**src/rtl/pipe_stage_elastic_if.sv**
```systemverilog
// Valid/ready beat channel carrying one payload word plus control bundle.
// master drives the beat, slave returns ready.
interface pipe_stage_elastic_if #(
  parameter int DATA_W = 64,
  parameter int CTRL_W = 24
);
  logic              valid;
  logic              ready;
  logic [DATA_W-1:0] data;
  logic [CTRL_W-1:0] ctrl;

  modport master (
    output valid,
    output data,
    output ctrl,
    input  ready
  );

  modport slave (
    input  valid,
    input  data,
    input  ctrl,
    output ready
  );
endinterface

```
**src/rtl/pipe_stage_elastic.sv**
```systemverilog
// Elastic pipeline register: main entry + skid entry, flush squashes both.
// Define PIPE_STAGE_STALL_CNT_EN to add the saturating stall_cnt debug port.
module pipe_stage_elastic #(
  parameter int                 DATA_W   = 64,
  parameter int                 CTRL_W   = 24,
  parameter logic [CTRL_W-1:0]  CTRL_NOP = '0
) (
  input  logic                  Clk,
  input  logic                  Rst,
  pipe_stage_elastic_if.slave   up,
  pipe_stage_elastic_if.master  down,
  input  logic                  flush,
  output logic [1:0]            occupancy
`ifdef PIPE_STAGE_STALL_CNT_EN
  ,
  output logic [31:0]           stall_cnt
`endif
);

  typedef struct packed {
    logic [DATA_W-1:0] data;
    logic [CTRL_W-1:0] ctrl;
  } beat_t;

  localparam beat_t BEAT_RST = '{
    data: '0,
    ctrl: CTRL_NOP
  };

  logic  mainValid;
  logic  skidValid;
  beat_t mainBeat;
  beat_t skidBeat;
  beat_t inBeat;

  logic  xferIn;
  logic  mainFree;

  assign inBeat.data = up.data;
  assign inBeat.ctrl = up.ctrl;

  // Ready comes only from the skid flag, so out_ready never reaches in_ready.
  assign up.ready = ~skidValid;
  assign xferIn   = up.valid & ~skidValid;
  assign mainFree = ~mainValid | down.ready;

  always_ff @(posedge Clk or posedge Rst) begin
    if (Rst) begin
      mainValid <= 1'b0;
      skidValid <= 1'b0;
      mainBeat  <= BEAT_RST;
      skidBeat  <= BEAT_RST;
    end else if (flush) begin
      mainValid <= 1'b0;
      skidValid <= 1'b0;
    end else if (mainFree) begin
      if (skidValid) begin
        mainBeat  <= skidBeat;
        mainValid <= 1'b1;
        skidValid <= 1'b0;
      end else if (xferIn) begin
        mainBeat  <= inBeat;
        mainValid <= 1'b1;
      end else begin
        mainValid <= 1'b0;
      end
    end else if (xferIn) begin
      skidBeat  <= inBeat;
      skidValid <= 1'b1;
    end
  end

  assign down.valid = mainValid;
  assign down.data  = mainBeat.data;
  assign down.ctrl  = mainValid ? mainBeat.ctrl : CTRL_NOP;

  assign occupancy = {1'b0, mainValid} + {1'b0, skidValid};

`ifdef PIPE_STAGE_STALL_CNT_EN
  always_ff @(posedge Clk or posedge Rst) begin
    if (Rst) begin
      stall_cnt <= '0;
    end else if (mainValid && !down.ready && stall_cnt != 32'hFFFF_FFFF) begin
      stall_cnt <= stall_cnt + 32'd1;
    end
  end
`endif

endmodule
```
**src/flat_wrapper.sv**
```systemverilog
// flat-port wrapper written by rule: the top's interface ports become plain ports
module pipe_stage_elastic_flat 
#(
  parameter int                 DATA_W   = 64,
  parameter int                 CTRL_W   = 24,
  parameter logic [CTRL_W-1:0]  CTRL_NOP = '0
)
  (Clk, Rst, flush, occupancy, up_valid, up_data, up_ctrl, up_ready, down_valid, down_data, down_ctrl, down_ready);
  pipe_stage_elastic_if #(.DATA_W(DATA_W), .CTRL_W(CTRL_W)) up_i ();
  pipe_stage_elastic_if #(.DATA_W(DATA_W), .CTRL_W(CTRL_W)) down_i ();
  input  logic Clk;
  input  logic Rst;
  input  logic flush;
  output logic [1:0] occupancy;
  input wire logic [$bits(up_i.valid)-1:0] up_valid;
  input wire logic [$bits(up_i.data)-1:0] up_data;
  input wire logic [$bits(up_i.ctrl)-1:0] up_ctrl;
  output wire logic [$bits(up_i.ready)-1:0] up_ready;
  output wire logic [$bits(down_i.valid)-1:0] down_valid;
  output wire logic [$bits(down_i.data)-1:0] down_data;
  output wire logic [$bits(down_i.ctrl)-1:0] down_ctrl;
  input wire logic [$bits(down_i.ready)-1:0] down_ready;
  assign up_i.valid = up_valid;
  assign up_i.data = up_data;
  assign up_i.ctrl = up_ctrl;
  assign up_ready = up_i.ready;
  assign down_valid = down_i.valid;
  assign down_data = down_i.data;
  assign down_ctrl = down_i.ctrl;
  assign down_i.ready = down_ready;
  pipe_stage_elastic #(.DATA_W(DATA_W), .CTRL_W(CTRL_W), .CTRL_NOP(CTRL_NOP)) u_core (.Clk(Clk), .Rst(Rst), .up(up_i), .down(down_i), .flush(flush), .occupancy(occupancy));
endmodule
```
**config.mk**
```make
export PLATFORM = ihp-sg13g2
export DESIGN_NAME = pipe_stage_elastic_flat
export DESIGN_NICKNAME = d
export VERILOG_FILES = /design/src/rtl/pipe_stage_elastic_if.sv /design/src/rtl/pipe_stage_elastic.sv /design/src/flat_wrapper.sv
export SDC_FILE = /design/constraint.sdc
export NUM_CORES = 1
export LEC_CHECK = 0
export BUFFER_PORTS_ARGS = -buffer_cell sg13g2_buf_2
export CAP_MARGIN = 20
export CORE_UTILIZATION = 40
export CTS_CLUSTER_SIZE = 5
export DETAILED_ROUTE_END_ITERATION = 10
export HOLD_SLACK_MARGIN = 0.02
export PLACE_DENSITY = 0.73
export SYNTH_ARGS = -nofsm -noshare
export SYNTH_HDL_FRONTEND = slang
export SYNTH_SLANG_ARGS = --single-unit
```
**constraint.sdc**
```tcl
create_clock -name Clk -period 4.9 [get_ports Clk]
set_input_delay 0.98 -clock Clk [delete_from_list [all_inputs] [get_ports Clk]]
set_output_delay 0.98 -clock Clk [all_outputs]
set_load 0.01 [all_outputs]
```
# Word-level counts from Yosys, hierarchy flattened
# Cells that the tools add are included.
# Widths: inputs -> output; s select.
dict set report totals {
  register_bits 178
  latchBits 0
  ramBits 0
  mem_bits_ro 0
  inputBits 93
  out_inout_bits 92
  word_cells 28
  mem_count 0
}
dict set report op_classes {
  n_addsub 1
  multipliers 0
  div 0
  n_lt_le_gt_ge 0
  eq_ne 0
  n_shift 0
  muxes 10
  n_bitwise 6
  reduce_logical 5
}
# operator n
set ops {}
lappend ops {{$mux 88} 2}
lappend ops {{$mux 24} 1}
lappend ops {{$mux 1} 7}
lappend ops {{$reduce_and 3->1} 2}
lappend ops {{$not 1->1} 4}
lappend ops {{$reduce_bool 2->1} 2}
lappend ops {{$reduce_bool 3->1} 1}
lappend ops {{$add 1x1->2} 1}
lappend ops {{$and 1x1->1} 1}
lappend ops {{$or 1x1->1} 1}

# Longest topological paths before layout
# Gate-level depths: netlist (run 1).
dict set report depth {
  ltp_word 6
  ltp_mapped 7
  ltp_nobuf 3
}

# Least setup slack after synthesis (run 1)
# No wires, ideal clock.
dict set report synth_path {
  kind {in2reg}
  startpoint {in down_ready}
  endpoint {reg u_core.skidBeat[21] (netlist bit)}
  setup_time_ns 0.122
  arrival_ns 1.635
  required_time_ns 4.778
  slack_ns 3.143
  cell_stages 6
  path_buffers 3
  cell_sequence {nand2b_2 nor4_2 buf_8 buf_16 buf_16 mux2_1}
}
dict set report synth_between {
  elab_chain_cells 3
}
# item line
set synth_rtl {}
lappend synth_rtl {{from (decl)} flat_wrapper.sv:22} ;# input wire logic [$bits(down_i.ready)-1:0] down_ready;
lappend synth_rtl {{$or 1x1->1} pipe_stage_elastic.sv:45} ;# assign mainFree = ~mainValid | down.ready;
lappend synth_rtl {{$not 1->1 (no line)} --}
lappend synth_rtl {{$reduce_and 3->1 (no line)} --}
lappend synth_rtl {{to (signal assigned)} pipe_stage_elastic.sv:68} ;# skidBeat <= inBeat;
lappend synth_rtl {{to (decl)} pipe_stage_elastic.sv:33} ;# beat_t skidBeat;
# Every way passes these cells.
# A chain may end at the register's enable or synchronous reset.

# Worst setup path in the final report (run 1)
dict set report layout_path {
  startpoint {reg u_core.mainValid, in the netlist u_core.down.valid}
  endpoint {out down_ctrl[14]}
}
dict set report layout_between {
  elab_chain_cells 1
}
# item line
set layout_rtl {}
lappend layout_rtl {{from (decl)} pipe_stage_elastic.sv:30} ;# logic mainValid;
lappend layout_rtl {{from (signal assigned)} pipe_stage_elastic.sv:49} ;# mainValid <= 1'b0;
lappend layout_rtl {{from (signal assigned)} pipe_stage_elastic.sv:54} ;# mainValid <= 1'b0;
lappend layout_rtl {{from (signal assigned)} pipe_stage_elastic.sv:59} ;# mainValid <= 1'b1;
lappend layout_rtl {{$mux 24} pipe_stage_elastic.sv:75} ;# assign down.ctrl = mainValid ? mainBeat.ctrl : CTRL_NOP;
lappend layout_rtl {{to (decl)} flat_wrapper.sv:21} ;# output wire logic [$bits(down_i.ctrl)-1:0] down_ctrl;
# Every way passes these cells.

==> reports/metrics.cfg, run 1 <==
[drt]
drc=0
drt-total-wl_um=25500
viasPerCell=5.87
drt_first_pass_iters=4
ant_nets=0
post_drt_wl_per_cell_um=31.9
drtIter0Drc=138
vias=4682

[sta]
tns_ns=0
setup_viol=0
final.setup_skew_ns=0.00348
drv_fanout=1
hold_ws_ns=0.313
fin_crit_sh=0.491
rsz0062_at_grt=no
relSlewSlack=0.822
min_period_ns=2.41
hold_viol_final=0
drv_slew=0
max_freq_ghz=0.415
worst_pin_slew_ns=0.447

[logic_synthesis]
syn_inst=575
syn_nets=668
yosysTopAreaCell=dfrbpq_1
netlist_area_um2=15000
syn_avg_cell_area_um2=26.1
ys_seq_elements=178
yosys_warnings=1
synth.area.top_cells=dfrbpq_1, mux2_1, buf_1
synth_seq_area_share=0.582
yosysTopAreaCellShare=0.582
yosysUniqueCellTypes=16

[power]
p_total_w=0.00433
powerDensity_nw_per_um2=245
ir_worst_vdd_v=0.00260
p_leak_nw=1320

[clocking]
postCtsSetupRepairBufs=0
cts_root_buf=buf_8
worstSkewPairLatency_ns=0.37
cts_tree=built
cts.path.max_buffers=3
ctsResizeCount=0
htreeDepth=5
cts_sinks=178
numCtsBuffers=49
postCtsHoldBufs=0
clk_pin_slew_ns=0.03

[floorplanning]
io_pins=185
die_height_um=229
start_util=0.411
taps=0
fp.coreArea_um2=36500
die_w_um=229
die_area_um2=52200
num_rows=50

[min_path]
min_to=u_core.down.data[62]
holdCritPathClass=flop to flop
worstHoldStart=u_core.down.data[62]
holdPathStages=1

[final_layout]
fillers=1970
final_nets=879
n_antenna_cell=0
drive_gt1_frac=0.299
synthToLayoutAreaGrowth_pct=17.7
fin_area_um2=17600
final_util=0.484

[placement]
dp_hpwl_um=19900
gp_congestion=0.520
portBuffers=184
dpl-instance-area_um2=16100

[grt]
grt_max_degree=17
antenna_found_initial=0
grt_pass1_wl_um=38900
overflow=0
grt_usage=0.0652
grt_pass1_vias=5552

[outcome]
failed_checks=fanout limit
status=complete, but fails checks

[worst_setup_path]
required_ns=3.92
timing.rr.end=u_core.mainBeat[7]
cp-start-kind=flop
path_max_fanout=8
reg2regPathDepth=7
reg2reg_from=u_core.skidValid
worstSetupPathType=flop to primary output
crit_path_end_kind=primary output
rrSetupSlack_ns=2.95
arrival_ns=1.43

[job]
max-cap-violations=0

==> how the worst max path moves through the flow <==
stage | start | to | slack (ns) | depth (start not counted)
after floorplan | Rst | u_core.down.data[0] | 0.69 | 1
after global placement | down_ready | u_core.skidBeat[12] | 2.28 | 7
after detailed placement | down_ready | u_core.skidBeat[14] | 2.19 | 7
after CTS | u_core.down.valid | down_ctrl[14] | 2.40 | 5
after global routing | u_core.down.valid | down_ctrl[14] | 2.30 | 5
final | u_core.down.valid | down_ctrl[14] | 2.49 | 5
==> area by class of cell <==
type                       instances  area [um2]  share of cell area
timing repair buffer             257        2200               0.125
clock inverter                    14        76.2             0.00432
multi-input combinational        297        5120               0.290
sequential                       178        8720               0.494
clock buffer                      49        1500              0.0853
inverter                           3        16.3            0.000926
==> per-stage QoR <==
step           worst slack [ns]  std cells
5_1_grt                    2.30        798
3_3_place_gp               2.28        735
6_report                   2.49        798
2_1_floorplan             0.689        575
3_5_place_dp               2.19        735
4_1_cts                    2.40        798
==> worst max-delay path: stages, from the launching register on <==
cell	delay, ns
dfrbpq_1	0.30
buf_1	0.21
buf_1	0.17
buf_1	0.17
and2_1	0.12
buf_2	0.08
==> power breakdown <==
part	internal, W	switching, W
clock network	0.000977	0.000464
logic	0.000269	0.000154
registers	0.00236	0.000105
==> registers in the layout (all words and copies together) (netlist names) <==
signal and flops:
u_core.mainBeat 24, u_core.down.valid 1, u_core.skidValid 1, u_core.down.data 64, u_core.skidBeat 88
==> cells in the final DEF (no fill, tap or decap) <==
cell        n
and2_1     25
nor2_1      1
xor2_1      1
nor4_2      1
nor3_2      1
buf_1      70
buf_16     16
nor2b_1     1
a21oi_1     1
dfrbpq_1  178
mux2_1    264
buf_8      33
inv_1      17
buf_2     187
nand2b_2    1
nor3_1      1
==> synth_stat cells (all sizes together) <==
cell type / count
mux2: 264
dfrbpq: 178
buf: 97
and2: 25
inv: 3
nor3: 2
a21oi: 1
nand2b: 1
nor2: 1
nor2b: 1
nor4: 1
xor2: 1
==> layer usage <==
| metal | vias to the layer above | wire length, um | global-route usage | part of all wire |
|---|---|---|---|---|
| Metal5 | - | 0 | 0 | 0 |
| Metal4 | 0 | 201 | 0 | 0.0079 |
| Metal3 | 10 | 11900 | 0.110 | 0.47 |
| Metal2 | 2140 | 13400 | 0.155 | 0.53 |
| Metal1 | 2532 | - | - | - |
==> kinds of logic after synthesis <==
| family | synth area share |
|---|---|
| buffers and inverters | 0.0765 |
| and+or+nand+nor | 0.0203 |
| DFF | 0.582 |
| AOI/OAI and AO/OA | 0.000605 |
| xor gates and xnor gates | 0.000969 |
| muxes | 0.320 |
Power figures use the tool's default switching activity.
==> inputs of run 2 (changes only) <==
Settings changed: ABC_AREA set to 1, PLACE_DENSITY 0.73 to 0.75.
Clock period 4.9 ns to 2 ns, I/O delays scaled along.
==> reports/metrics.cfg, run 2 <==
[clocking]
postCtsHoldBufs=0  ; unchanged
cts_root_buf=buf_8
htreeDepth=5  ; unchanged
cts_sinks=178  ; unchanged
postCtsSetupRepairBufs=0  ; unchanged
worstSkewPairLatency_ns=0.37  ; about the same
cts.path.max_buffers=3  ; unchanged
cts_tree=built
ctsResizeCount=0  ; unchanged
numCtsBuffers=49  ; unchanged
clk_pin_slew_ns=0.03  ; about the same

[logic_synthesis]
netlist_area_um2=16900  ; +13%
syn_avg_cell_area_um2=14.3  ; -45%
yosysUniqueCellTypes=19  ; +3
syn_nets=1273  ; +91%
yosysTopAreaCellShare=0.515  ; -0.0664
yosys_warnings=1  ; unchanged
synth.area.top_cells=dfrbpq_1, nand2_1, nand3_1
syn_inst=1180  ; +110%
synth_seq_area_share=0.515  ; -0.0664
yosysMostFrequentCell=nand2_1
ys.flop_type=dfrbpq_1
yosysTopAreaCell=dfrbpq_1
ys_seq_elements=178  ; unchanged
yosys-top-cells-count=nand2_1, dfrbpq_1, nand3_1

[final_layout]
final_cell_mix=nand2_1, buf_2, dfrbpq_1
final_nets=1517  ; +73%
fillers=2535  ; +29%
synthToLayoutAreaGrowth_pct=17.2
drive_gt1_frac=0.206  ; -0.0934
fin_area_um2=19800  ; +12%
seqCellArea_um2=8720  ; unchanged
n_antenna_cell=0  ; unchanged
multi_input_comb_area_um2=6510  ; +27%
regMostFlops=u_core.skidBeat
largest_reg_flops=88  ; unchanged
final_common_cell=nand2_1

[floorplanning]
start_util=0.404  ; -0.00657
num_rows=54  ; +8.0%
die_height_um=241  ; +5.3%
die_w_um=241  ; +5.3%
fp.coreArea_um2=41800  ; +15%
die_area_um2=57900  ; +11%
taps=0  ; unchanged
io_pins=185  ; unchanged

[worst_setup_path]
worst_path_most_repeated_cell=buf_1
crit_chain=buf_1 > buf_1 > buf_1 > xor2_1 > buf_2
required_ns=1.60  ; -2.32 ns
arrival_ns=1.43  ; about the same
crit_slowest_cell=buf_1
reg2regPathDepth=6  ; -1
crit_path_end_kind=primary output
cp-start-kind=flop
worstSetupPathType=flop to primary output
path_max_fanout=8  ; unchanged
slowest_delay_ns=0.22  ; -0.08 ns

[outcome]
status=complete, but fails checks
failed_checks=fanout limit

[sta]
fin_crit_sh=0.914
max_freq_ghz=0.547
relSlewSlack=0.822  ; about the same
rsz0062_at_grt=no
setup_viol=0  ; unchanged
tns_ns=0  ; unchanged
worst_pin_slew_ns=0.446  ; -0.00121 ns
drv_slew=0  ; unchanged
hold_viol_final=0  ; unchanged
min_period_ns=1.83
final.setup_skew_ns=0.00891  ; +0.00543 ns
drv_fanout=1  ; unchanged

[min_path]
holdPathStages=2  ; +1
holdCritPathClass=input pin to flop

[drt]
drc=0  ; unchanged
drt_first_pass_iters=4  ; unchanged
viasPerCell=5.44  ; -7.3%
ant_nets=0  ; unchanged
post_drt_wl_per_cell_um=24.4  ; -23%
vias=7810  ; +67%
drt-total-wl_um=35100  ; +38%
drtIter0Drc=355  ; +160%

[job]
max-cap-violations=0  ; unchanged

[power]
seq_power_share=0.562  ; -0.007
comb_power_share=0.096  ; -0.002
clock_power_share=0.342  ; +0.009
p_switching_w=0.00197  ; +170%
swShare=0.188  ; +0.0211
ir_worst_vdd_v=0.0323  ; +1100%
p_leak_nw=1490  ; +12%
powerDensity_nw_per_um2=529  ; +120%
internal-power_w=0.00851  ; +140%

[placement]
dpl-instance-area_um2=18200  ; +14%
dp_hpwl_um=27600  ; +39%
portBuffers=184  ; unchanged
gp_congestion=0.537  ; +3.2%

[grt]
grt_pass1_wl_um=55000  ; +41%
antenna_found_initial=0  ; unchanged
grt_pass1_vias=8232  ; +48%
grt_max_degree=17  ; unchanged
grt_usage=0.0808  ; +0.0156
overflow=0  ; unchanged

[run 2: changes by cell type in the layout (fill, tap and decap cells not counted), sizes merged]
cell and delta:
inv +26, buf +82, and2 -25, nor4 -1
nor2b +1, nand3 +176, nand2 +643, mux2 -264
[run 2: power groups by stage]
stage | logic (W) | clock network, W | registers (W)
2_1_floorplan | 0.000701 | 0 | 0.00586
3_3_place_gp | 0.000993 | 0 | 0.00592
3_5_place_dp | 0.00102 | 0 | 0.00593
4_1_cts | 0.00102 | 0.00365 | 0.00589
5_1_grt | 0.00114 | 0.00379 | 0.00594
6_report | 0.00100 | 0.00359 | 0.00589
[run 2: layer usage]
metal / vias up / global-route usage / wire length (um)
Metal5: - / 0 / 0
Metal4: 0 / 0.000755 / 733
Metal1: 4262 / - / -
Metal3: 83 / 0.130 / 15500
Metal2: 3465 / 0.200 / 18800
[run 2: layout make-up]
class                   instances  area share
clock buffers                  49      0.0759
multi-input cells             827       0.328
flip-flops and latches        178       0.440
clock inverters                14     0.00384
repair buffers                339       0.144
inverters                      29     0.00860
[run 2: worst max-delay path: cells and delay by family (launching register included)]
| family | cells | cell delay (ns) |
|---|---|---|
| xor+xnor | 1 | 0.14 |
| buf+inv | 4 | 0.70 |
| flops | 1 | 0.20 |
[run 2: worst paths after layout]
path                                      from                  end  slack, ns
max                          u_core.down.valid         occupancy[0]       0.17
min                                      flush    u_core.down.valid       0.17
max reg2reg                   u_core.skidValid  u_core.skidBeat[22]       0.53
min reg2reg                u_core.skidBeat[51]  u_core.skidBeat[51]       0.28
max in group asynchronous                  Rst  u_core.mainBeat[14]       1.09
min in group asynchronous                  Rst  u_core.skidBeat[45]       0.43
[run 2: cells by family (layout without fill, tap and decap cells)]
group                  after synthesis  after routing  share of synthesized area
XOR/XNOR                             1              1                   0.000858
AND/OR/NAND/NOR                    825            825                      0.383
AO/OA/AOI/OAI                        1              1                   0.000536
buffers and inverters              175            431                     0.0999
flip-flops                         178            178                      0.515
[run 2: per-stage QoR]
step	worst slack [ns]	cells	util	power (W)	hold slack, ns
2_1_floorplan	0.613	1180	-	0.00656	0.265
3_3_place_gp	0.213	1373	0.436	0.00691	0.274
3_5_place_dp	0.265	1373	0.436	0.00694	0.278
4_1_cts	0.119	1436	0.474	0.0106	0.140
5_1_grt	0.0331	1436	0.474	0.0109	0.140
6_report	0.172	1436	0.474	0.0105	0.167
==> inputs of run 3 (changes only) <==
Settings changed: PLACE_DENSITY 0.75 to not set, PLACE_DENSITY_LB_ADDON set to 0.15.
==> reports/metrics.cfg, run 3 (synthesized netlist as in run 2, its figures left out) <==
[final_layout]
synthToLayoutAreaGrowth_pct=16.8
seqCellArea_um2=8720  ; unchanged
final_nets=1511  ; -0.40%
final_common_cell=nand2_1
final_cell_mix=nand2_1, buf_2, dfrbpq_1
drive_gt1_frac=0.202  ; -0.00403
fillers=2575  ; +1.6%
regMostFlops=u_core.skidBeat
largest_reg_flops=88  ; unchanged
multi_input_comb_area_um2=6510  ; unchanged
n_antenna_cell=0  ; unchanged

[floorplanning]
start_util=0.404  ; unchanged
taps=0  ; unchanged
die_area_um2=57900  ; unchanged
io_pins=185  ; unchanged
fp.coreArea_um2=41800  ; unchanged
die_height_um=241  ; unchanged
die_w_um=241  ; unchanged
num_rows=54  ; unchanged

[min_path]
holdPathStages=2  ; unchanged
holdCritPathClass=input pin to flop

[clocking]
worstSkewPairLatency_ns=0.37  ; about the same
numCtsBuffers=49  ; unchanged
ctsResizeCount=0  ; unchanged
clk_pin_slew_ns=0.03  ; about the same
postCtsHoldBufs=0  ; unchanged
cts_sinks=178  ; unchanged
cts_tree=built
htreeDepth=5  ; unchanged
cts_root_buf=buf_8
cts.path.max_buffers=3  ; unchanged
postCtsSetupRepairBufs=0  ; unchanged

[power]
swShare=0.187  ; -0.00146
seq_power_share=0.564  ; +0.002
ir_worst_vdd_v=0.0150  ; -54%
p_leak_nw=1480  ; -0.29%
comb_power_share=0.094  ; -0.002
p_switching_w=0.00195  ; -0.98%
clock_power_share=0.342  ; about the same
powerDensity_nw_per_um2=529  ; +0.15%
p_total_w=0.0105  ; -0.20%
internal-power_w=0.00850  ; about the same

[worst_setup_path]
path_max_fanout=8  ; unchanged
worst_path_most_repeated_cell=buf_1
reg2regPathDepth=8  ; +2
crit_path_end_kind=primary output
worstSetupPathType=flop to primary output
required_ns=1.60  ; about the same
arrival_ns=1.32  ; -0.11 ns
crit_chain=buf_1 > buf_1 > xor2_1 > buf_2
cp-start-kind=flop
crit_slowest_cell=dfrbpq_1
worst-path-buf-inv=3  ; -1
critPathTopFamily=buffers and inverters
cp.depth=4  ; -1
slowest_delay_ns=0.33  ; +0.11 ns

[grt]
grt_pass1_vias=8513  ; +3.4%
overflow=0  ; unchanged
grt_pass1_wl_um=55800  ; +1.6%
grt_max_degree=17  ; unchanged
antenna_found_initial=0  ; unchanged
grt_usage=0.0819  ; +0.00111

[sta]
relSlewSlack=0.889  ; +0.0670
drv_slew=0  ; unchanged
tns_ns=0  ; unchanged
hold_viol_final=0  ; unchanged
fin_crit_sh=0.859  ; -0.0548
final.setup_skew_ns=0.00518  ; -0.00373 ns
setup_viol=0  ; unchanged
rsz0062_at_grt=no
min_period_ns=1.72  ; -0.110 ns
max_freq_ghz=0.582  ; +6.4%
drv_fanout=1  ; unchanged
worst_pin_slew_ns=0.278  ; -0.168 ns

[drt]
post_drt_wl_per_cell_um=24.5  ; +0.31%
viasPerCell=5.38  ; -0.99%
ant_nets=0  ; unchanged
drt-total-wl_um=35000  ; -0.11%
drtIter0Drc=285  ; -20%
vias=7700  ; -1.4%
drc=0  ; unchanged
drt_first_pass_iters=4  ; unchanged

[placement]
portBuffers=184  ; unchanged
gp_congestion=0.527  ; -1.8%
dp_hpwl_um=27800  ; +0.80%

[outcome]
failed_checks=fanout limit
status=complete, but fails checks

[job]
max-cap-violations=0  ; unchanged

run 3: changes by cell type in the layout (fill, tap and decap cells not counted), sizes merged:
| cell | delta |
|---|---|
| buf | -6 |
run 3: final cells by class:
| type | instances | area share |
|---|---|---|
| Timing Repair Buffer | 333 | 0.141 |
| Clock buffer | 49 | 0.0761 |
| Inverter | 29 | 0.00863 |
| Sequential cell | 178 | 0.441 |
| Clock inverter | 14 | 0.00386 |
| Multi-Input combinational cell | 827 | 0.329 |
run 3: power groups by stage:
stage	sequential (W)	clock [W]	combinational [W]
3_3_place_gp	0.00593	0	0.000989
3_5_place_dp	0.00594	0	0.00100
5_1_grt	0.00595	0.00380	0.00113
6_report	0.00589	0.00358	0.000984
2_1_floorplan	0.00586	0	0.000701
4_1_cts	0.00590	0.00364	0.00101
run 3: metrics by stage:
step	hold WS [ns]	area (um2)	cells	utilization	setup slack [ns]
5_1_grt	0.148	19800	1430	0.472	0.143
3_5_place_dp	0.278	18200	1367	0.434	0.350
3_3_place_gp	0.275	18200	1367	0.434	0.425
2_1_floorplan	0.265	16900	1180	-	0.613
4_1_cts	0.153	19800	1430	0.472	0.217
6_report	0.176	19800	1430	0.472	0.281
run 3: final timing paths:
kind                                             end  slack (ns)                 from
worst max-delay path                    occupancy[0]        0.28    u_core.down.valid
worst min-delay path               u_core.down.valid        0.18                flush
worst max register to register   u_core.down.data[6]        0.47     u_core.skidValid
worst min register to register   u_core.skidBeat[73]        0.29  u_core.skidBeat[73]
max in group asynchronous         u_core.mainBeat[8]        1.11                  Rst
min in group asynchronous       u_core.down.data[17]        0.27                  Rst
run 3: layer usage:
layer / share of wire / up-vias / routed length, um / global-route usage
Metal1: - / 4247 / - / -
Metal2: 0.51 / 3392 / 17900 / 0.192
Metal3: 0.48 / 61 / 16700 / 0.140
Metal4: 0.015 / 0 / 510 / 0.000227
Metal5: 0 / - / 0 / 0
